$ cat config.mk
export PLATFORM = ihp-sg13g2
export DESIGN_NAME = spi_master
export DESIGN_NICKNAME = d
export VERILOG_FILES = /design/src/rtl/spi_master.sv
export SDC_FILE = /design/constraint.sdc
export NUM_CORES = 1
export LEC_CHECK = 0
export ABC_AREA = 1
export BUFFER_PORTS_ARGS = -buffer_cell sg13g2_buf_1
export CAP_MARGIN = 20
export CORE_AREA = 24 24 98 137
export DETAILED_ROUTE_END_ITERATION = 8
export DIE_AREA = 0 0 122 161
export GPL_TIMING_DRIVEN = 0
export PLACE_DENSITY = 0.77
export SLEW_MARGIN = 5
export SYNTH_ARGS = -nofsm -noshare
export SYNTH_HDL_FRONTEND = slang
export SYNTH_SLANG_ARGS = --single-unit
$ cat constraint.sdc
create_clock -name clk -period 2.62 [get_ports clk]
set_input_delay 0.393 -clock clk [delete_from_list [all_inputs] [get_ports clk]]
set_output_delay 0.393 -clock clk [all_outputs]
set_load 0.01 [all_outputs]
$ cat src/rtl/spi_master.sv
// Byte-oriented SPI master, CPOL=0, MSB first.
// Sends one byte per accepted start and can keep cs low across a burst of
// bytes. sck is a registered clock kept slow so the far-side glitch filter
// sees clean edges.
//
// Ports:
//   clk      main clock
//   rst_n    synchronous active-low reset
//   start    transfer request, accepted only while busy=0
//   last     sampled with an accepted start; 1 = release cs after this byte
//   stop     in HOLD: close the burst without sending another byte
//   tx_data  byte to send, sampled with an accepted start
//   rx_data  byte received on sdi, valid from done onward
//   done     one-cycle pulse when a byte completes
//   busy     1 = start is not accepted this cycle
//   sck      spi clock, idle 0
//   cs       spi chip select, active low, idle 1
//   sdo      spi data out (MOSI), idle 0
//   sdi      spi data in (MISO), asynchronous to clk
module spi_master #(
  parameter int unsigned CLK_DIV  = 16,
  parameter int unsigned CS_SETUP = 16,
  parameter int unsigned CS_HOLD  = 16,
  parameter int unsigned CS_IDLE  = 32
) (
  input  logic       clk,
  input  logic       rst_n,
  input  logic       start,
  input  logic       last,
  input  logic       stop,
  input  logic [7:0] tx_data,
  output logic [7:0] rx_data,
  output logic       done,
  output logic       busy,
  output logic       sck,
  output logic       cs,
  output logic       sdo,
  input  logic       sdi
);

  typedef enum logic [2:0] {
    S_IDLE,
    S_LEAD,
    S_LOW,
    S_HIGH,
    S_TRAIL,
    S_HOLD,
    S_GAP
  } state_t;

  // Terminal counts: each timed state runs for exactly N cycles.
  localparam logic [15:0] DIV_LAST   = 16'(CLK_DIV - 1);
  localparam logic [15:0] SETUP_LAST = 16'(CS_SETUP - 1);
  localparam logic [15:0] HOLD_LAST  = 16'(CS_HOLD - 1);
  localparam logic [15:0] IDLE_LAST  = 16'(CS_IDLE - 1);

  state_t      state_q, state_d;
  logic [15:0] cnt_q, cnt_d;
  logic [2:0]  bit_q, bit_d;
  logic [7:0]  tx_q, tx_d;
  logic [7:0]  rx_sh_q, rx_sh_d;
  logic [7:0]  rx_data_q, rx_data_d;
  logic        last_q, last_d;
  logic        done_q, done_d;
  logic        sck_q, sck_d;
  logic        cs_q, cs_d;
  logic        sdo_q, sdo_d;
  logic        sdi_meta_q, sdi_meta_d;
  logic        sdi_sync_q, sdi_sync_d;

  always_ff @(posedge clk) begin
    if (!rst_n) begin
      state_q    <= S_IDLE;
      cnt_q      <= '0;
      bit_q      <= '0;
      tx_q       <= '0;
      rx_sh_q    <= '0;
      rx_data_q  <= '0;
      last_q     <= 1'b0;
      done_q     <= 1'b0;
      sck_q      <= 1'b0;
      cs_q       <= 1'b1;
      sdo_q      <= 1'b0;
      sdi_meta_q <= 1'b0;
      sdi_sync_q <= 1'b0;
    end else begin
      state_q    <= state_d;
      cnt_q      <= cnt_d;
      bit_q      <= bit_d;
      tx_q       <= tx_d;
      rx_sh_q    <= rx_sh_d;
      rx_data_q  <= rx_data_d;
      last_q     <= last_d;
      done_q     <= done_d;
      sck_q      <= sck_d;
      cs_q       <= cs_d;
      sdo_q      <= sdo_d;
      sdi_meta_q <= sdi_meta_d;
      sdi_sync_q <= sdi_sync_d;
    end
  end

  always_comb begin
    state_d    = state_q;
    cnt_d      = cnt_q + 16'd1;
    bit_d      = bit_q;
    tx_d       = tx_q;
    rx_sh_d    = rx_sh_q;
    rx_data_d  = rx_data_q;
    last_d     = last_q;
    done_d     = 1'b0;
    sck_d      = sck_q;
    cs_d       = cs_q;
    sdo_d      = sdo_q;
    sdi_meta_d = sdi;
    sdi_sync_d = sdi_meta_q;

    case (state_q)
      S_IDLE: begin
        cnt_d = '0;
        if (start) begin
          tx_d    = tx_data;
          last_d  = last;
          bit_d   = '0;
          cs_d    = 1'b0;
          sdo_d   = tx_data[7];
          state_d = S_LEAD;
        end
      end
      S_LEAD: begin
        if (cnt_q == SETUP_LAST) begin
          cnt_d   = '0;
          state_d = S_LOW;
        end
      end
      S_LOW: begin
        if (cnt_q == DIV_LAST) begin
          cnt_d   = '0;
          sck_d   = 1'b1;
          state_d = S_HIGH;
        end
      end
      S_HIGH: begin
        if (cnt_q == DIV_LAST) begin
          // Falling edge: capture sdi, then either present the next bit
          // or finish the byte.
          cnt_d   = '0;
          sck_d   = 1'b0;
          rx_sh_d = {rx_sh_q[6:0], sdi_sync_q};
          bit_d   = bit_q + 3'd1;
          if (bit_q == 3'd7) begin
            rx_data_d = {rx_sh_q[6:0], sdi_sync_q};
            done_d    = 1'b1;
            sdo_d     = 1'b0;
            state_d   = last_q ? S_TRAIL : S_HOLD;
          end else begin
            sdo_d   = tx_q[6];
            tx_d    = {tx_q[6:0], 1'b0};
            state_d = S_LOW;
          end
        end
      end
      S_HOLD: begin
        cnt_d = '0;
        // start has priority over stop.
        if (start) begin
          tx_d    = tx_data;
          last_d  = last;
          bit_d   = '0;
          sdo_d   = tx_data[7];
          state_d = S_LOW;
        end else if (stop) begin
          state_d = S_TRAIL;
        end
      end
      S_TRAIL: begin
        if (cnt_q == HOLD_LAST) begin
          cnt_d   = '0;
          cs_d    = 1'b1;
          state_d = S_GAP;
        end
      end
      S_GAP: begin
        if (cnt_q == IDLE_LAST) begin
          cnt_d   = '0;
          state_d = S_IDLE;
        end
      end
      default: begin
        cnt_d   = '0;
        state_d = S_IDLE;
      end
    endcase
  end

  assign rx_data = rx_data_q;
  assign done    = done_q;
  assign busy    = (state_q != S_IDLE) && (state_q != S_HOLD);
  assign sck     = sck_q;
  assign cs      = cs_q;
  assign sdo     = sdo_q;

endmodule

==> impl_metrics.toml, run 1 <==
[grt]
grt_pass1_wl_mm = 11.91
track_usage = 0.05489
antenna_found_initial = 0
grt_overflow = 0
grt_pass1_vias = 1980
grt_max_degree = 9

[setup_path]
cp_top_family = "simple AND/OR/NAND/NOR gates"
reg2reg_from = "cnt_q[10]"
worstSetupEndpoint = "tx_q[4]"
rr_endpoint = "tx_q[4]"
max_stage_delay_ps = 220
path_buf_inv = 2
crit_slowest_cell = "nor4_1"
crit_top_cell = "nor2_1"
crit_start = "cnt_q[10]"
cp.required_ps = 2730
worstSetupEndpointType = "flop"
critical_path_arrival_ps = 1850
r2r_cells = 13
critPathKind = "reg -> reg"
cp.depth = 13
path_max_fanout = 8
crit_chain = "nor4_1 -> nand2_1 -> nor2_1 -> nand2_1 -> nor3_2 -> nand2_2 -> nand2_2 -> nand2b_2 -> buf_4 -> buf_1 -> nor2_1 -> a21oi_1 -> nor2_1"
r2r_slack_ps = 880
start_kind = "flop"

[detailed_routing]
routed-wl-metal4_um = 187
drt_iter0_drc = 127
dr.pass1.iters = 4
routed-wl-metal3_mm = 2.439
via_per_inst = 5.237
vias = 1964
totalWireLength_mm = 7.067
routedWlPerCell_um = 18.85
drt-metal2-wl_mm = 4.440
drc = 0
drt.antenna.violating_nets = 0

[sta]
finalMaxSlewViolations = 0
finalCritPeriodShare = 0.6658
max_slew_margin = 0.9000
fmax_mhz = 573.3
fin_crit_ps = 1744
rsz0062_at_grt = "no"
finalSetupViolations = 0
fin_tns_setup_ps = 0
tightest_slew_ps = 250.8
fanout_violations = 0
fin_skew_ps = 5.546
hold_viol = 0

[clock_network]
hold_buffers = 0
postCtsSetupBuffers = 0
postCtsResizedCells = 0
cts_root_buffer = "buf_4"
htree_levels = 3
cts_buffers = 9
cts_max_path_buffers = 2
cts_tree = "built"
cts_sinks = 51
clk_latency_ps = 230
path_clk_slew_ps = 50

[synth]
synth_comb_area_leader = "simple AND/OR/NAND/NOR gates"
synthCells = 278
synth-seq-area-share = 0.5693
syn_area_um2 = 4389
yosys.area_share.simple = 0.2348
ys_warn_count = 1
synth-xor-area-share = 0
yosys_register_bits = 51
synth.distinct_cells = 22
synth_compound_area_frac = 0.1261
synthMuxAreaShare = 0
avgSynthCellArea_um2 = 15.79

[layout]
multi_input_area_um2 = 1584
post_route_cells_drive_above_1_share = 0.06667
fillers = 422
design_area_um2 = 5149
syn_to_final_growth_pct = 17.32
diodes = 0
seq_area_um2 = 2498
nets = 386

[die]
die_height_um = 161
dieArea_um2 = 19640
core_area_um2 = 8103
num_io_pins = 27
rows = 29
start_util = 0.5416
die_w_um = 122
tap_cells = 0

[place]
gp_congestion = 0.4586
io_buffers = 25
dpl_cell_area_um2 = 4991
dp.final_hpwl_mm = 5.748

[job]
cap_violations = 0

[power]
peakVddDrop_mv = 2.658
p_leak_uw = 0.2043
powerDensity_nw_per_um2 = 345.3

[status]
status = "complete, no violations"

[min_path]
hold_path.class = "reg -> reg"
-- worst min path at each step --
stage | from | end | slack (ps) | cells past startpoint
floorplan | sdi_meta_q | sdi_sync_q | 240 | 2
finish | sdi_meta_q | sdi_sync_q | 270 | 2
CTS | sdi_meta_q | sdi_sync_q | 270 | 2
detailed placement | sdi_meta_q | sdi_sync_q | 260 | 2
global placement | sdi_meta_q | sdi_sync_q | 250 | 2
global route | sdi_meta_q | sdi_sync_q | 290 | 2
-- power breakdown --
group,internal (µW),switching (µW)
clock network,132,164
logic,102,210
registers,1140,32.6
total,1370,406
-- cell usage after synthesis --
cell type   n  area, µm²
a21oi_1    32      290.3
a221oi_1    1      14.52
a22oi_1     2      21.70
buf_1       6      43.55
buf_4       1      14.52
dfrbpq_1   51       2498
inv_1      41      223.2
inv_8       1      18.14
nand2_1    14      101.6
nand2_2     5      54.43
nand2b_2    2      29.03
nand3_1    10      90.72
nand4_1     2      21.77
nor2_1     43      312.1
nor2_2      1      10.89
nor2b_1    13      117.9
nor2b_2     1      12.70
nor3_1     17      154.2
nor3_2      5      81.65
nor4_1      4      43.55
o21ai_1    25      226.8
tiehi       1      7.258
-- kinds of logic (layout without fill, tap and decap cells) --
kind of cell | after synthesis | in the layout
AOI/OAI and AO/OA | 60 | 60
buffers and inverters | 49 | 96
DFF | 51 | 51
other | 1 | 51
and+or+nand+nor | 117 | 117
-- through the flow --
step | std cells | utilization | setup slack [ps] | power [µW] | hold slack [ps]
floorplan | 328 | - | 1280 | 1407 | 241.2
global placement | 353 | 0.6088 | 1053 | 1479 | 248.4
detailed placement | 361 | 0.6160 | 841.6 | 1496 | 255.1
CTS | 375 | 0.6355 | 823.0 | 1791 | 269.8
global route | 375 | 0.6355 | 659.1 | 1869 | 287.7
finish | 375 | 0.6355 | 875.6 | 1778 | 266.5
-- layout by cell type (no fill, tap or decap), drive strengths merged --
| master | Yosys | final |
|---|---|---|
| a221oi | 1 | 1 |
| buf | 7 | 49 |
| nor2 | 44 | 44 |
| nand4 | 2 | 2 |
| nand2b | 2 | 2 |
| a22oi | 2 | 2 |
| tiehi | 1 | 51 |
| nor3 | 22 | 22 |
| nand3 | 10 | 10 |
| nor4 | 4 | 4 |
| o21ai | 25 | 25 |
| a21oi | 32 | 32 |
| dfrbpq | 51 | 51 |
| nand2 | 19 | 19 |
| nor2b | 14 | 14 |
| inv | 42 | 47 |
-- worst reg2reg max path: cells and delay by family, from the launching register on --
kind                   cells  stage delay (ps)
buffers and inverters      2              230
AOI/OAI and AO/OA          1               50
and+or+nand+nor           10             1150
DFF                        1              210
-- registers in the layout (all words and copies together) (netlist names), 3 cells and up --
register  cells
cnt_q        16
rx_data       8
rx_sh_q       7
tx_q          7
bit_q         3
state_q       3
-- per-layer routing --
layer | vias to the layer above | track usage | part of all wire
Metal1 | 1100 | - | -
Metal4 | 0 | 0.0002352 | 0.026
Metal2 | 824 | 0.1590 | 0.63
Metal5 | - | 0 | 0
Metal3 | 40 | 0.06948 | 0.35
-- layout make-up --
class,instances,share of cell area
inverters,42,0.04686
repair buffers,33,0.04651
clock inverters,5,0.005285
tie cells,51,0.07188
multi-input cells,177,0.3076
flip-flops and latches,51,0.4852
clock buffers,9,0.02537
plain buffers,7,0.01128
(Power assumes the default switching activity.)
==> run 2, diff against run 1 <==
==> constraint.sdc (replaced) <==
create_clock -name clk -period 1.65 [get_ports clk]
set_input_delay 0.2475 -clock clk [delete_from_list [all_inputs] [get_ports clk]]
set_output_delay 0.2475 -clock clk [all_outputs]
set_load 0.01 [all_outputs]
==> run 2 against run 1 <==
Net effect: routed wire length rose by 5.0%; sequential share of layout area fell by 1.7 points; via count rose by 3.4%; combinational power rose by 70%; global-route usage barely moved; clock power rose by 60%.
==> impl_metrics.toml, run 2 (synthesis results as in run 1) <==
[status]
status = "complete, no violations"

[detailed_routing]
routedWlPerCell_um = 18.83
drc = 0
totalWireLength_mm = 7.418
drt.antenna.violating_nets = 0
drt_iter0_drc = 139
dr.pass1.iters = 4
vias = 2031
via_per_inst = 5.155

[power]
total_power_uw = 2871
peakVddDrop_mv = 4.514
powerDensity_nw_per_um2 = 536.0
p_leak_uw = 0.1927

[sta]
hold_viol = 0
finalSetupViolations = 0
fin_skew_ps = 5.221
finalCritPeriodShare = 0.9773
fanout_violations = 0
fin_tns_setup_ps = 0
finalMaxSlewViolations = 0
rsz0062_at_grt = "yes"
tightest_slew_ps = 193.4
fin_crit_ps = 1613
max_slew_margin = 0.9229
worst_slack_ps = 37.47
fmax_mhz = 620.1

[place]
placed_cells = 361
gp_congestion = 0.4586
pre_cts_ws_ps = -128.4
io_buffers = 25
dp.final_hpwl_mm = 5.748

[die]
die_height_um = 161
dieArea_um2 = 19640
die_w_um = 122
core_area_um2 = 8103
rows = 29
num_io_pins = 27
start_util = 0.5416
tap_cells = 0

[clock_network]
clk_latency_ps = 230
hold_buffers = 0
cts_max_path_buffers = 2
cts_tree = "built"
cts_buffers = 9
cts_sinks = 51
htree_levels = 3
cts_root_buffer = "buf_4"
path_clk_slew_ps = 50

[layout]
regMostFlops = "cnt_q"
finalNonFillerCells = 394
final_cell_mix = "buf_1 (53), tiehi (51), inv_1 (46), dfrbpq_1 (46), nor2_1 (40)"
post_route_cells_drive_above_1_share = 0.1066
nets = 405
seq_area_um2 = 2508
diodes = 0
final_common_cell = "buf_1"
largest_register_ff_count = 16
syn_to_final_growth_pct = 22.03
fillers = 417
finish.utilization = 0.6610
multi_input_area_um2 = 1620

[setup_path]
cp.required_ps = 1760
critPathKind = "reg -> reg"
crit_slowest_cell = "nand4_1"
crit_chain = "nand2_2 -> nor3_2 -> nand4_1 -> nor3_2 -> nand4_1 -> buf_2 -> nor3_2 -> nand2_2 -> nand2b_2 -> nor2b_2"
worstSetupEndpointType = "flop"
max_stage_delay_ps = 230
crit_top_cell = "nor3_2"
path_buf_inv = 1
cp_top_family = "simple AND/OR/NAND/NOR gates"
critical_path_arrival_ps = 1730
start_kind = "flop"
path_max_fanout = 5

[min_path]
hold_path.class = "in -> reg"

[grt]
track_usage = 0.05521
antenna_found_initial = 0
grt_max_degree = 9
grt_pass1_wl_mm = 11.97
grt_overflow = 0
grt_pass1_vias = 1985

[job]
cap_violations = 0
-- run 2: cell types whose count changed in the layout (fill, tap and decap cells not counted), moves of 3 or more --
cell	before	now
nor2_1	43	40
buf_2	0	4
buf_1	39	53
dfrbpq_1	51	46
dfrbpq_2	0	5
nor2_2	1	4
-- run 2: layout make-up --
class	count	area share
Buffer	7	0.01084
Sequential cell	51	0.4682
Multi-Input combinational cell	177	0.3025
Clock buffer	9	0.02439
Timing Repair Buffer	52	0.07486
Clock inverter	5	0.005081
Tie cell	51	0.06911
Inverter	42	0.04505
-- run 2: repair_timing --
| action | in CTS | in global routing |
|---|---|---|
| pin swaps | 0 | 11 |
| setup buffers | 1 | 19 |
| setup endpoints to repair | 5 | 30 |
| gates resized for setup | 1 | 14 |
-- run 2: routing by layer --
metal	vias to the layer above	track usage	routed length [µm]
Metal3	40	0.06967	2504
Metal2	857	0.1602	4760
Metal1	1134	-	-
Metal4	0	0.0002352	153
Metal5	-	0	0
-- run 2: power breakdown --
group | internal (µW) | total [µW] | switching [µW]
logic | 181 | 529 | 347
clock network | 210 | 473 | 263
registers | 1810 | 1870 | 55.1
-- run 2: worst paths after layout --
path,startpoint,to,slack (ps),cells past startpoint
max,cnt_q[0],cnt_q[15],40,10
min,sdi,sdi_meta_q,160,3
max reg2reg,cnt_q[0],cnt_q[15],40,10
min reg2reg,sdi_meta_q,sdi_sync_q,270,2
-- run 2: tightest hold or removal path, stage by stage --
cell and delay (ps):
buf_1 50, nand2_1 40, inv_1 30
-- run 2: per-stage QoR --
stage | area, µm² | hold slack [ps]
3_3_place_gp | 4933 | 248.4
4_1_cts | 5167 | 159.5
3_5_place_dp | 4991 | 255.1
2_1_floorplan | 4752 | 241.2
6_report | 5356 | 163.2
5_1_grt | 5356 | 157.5
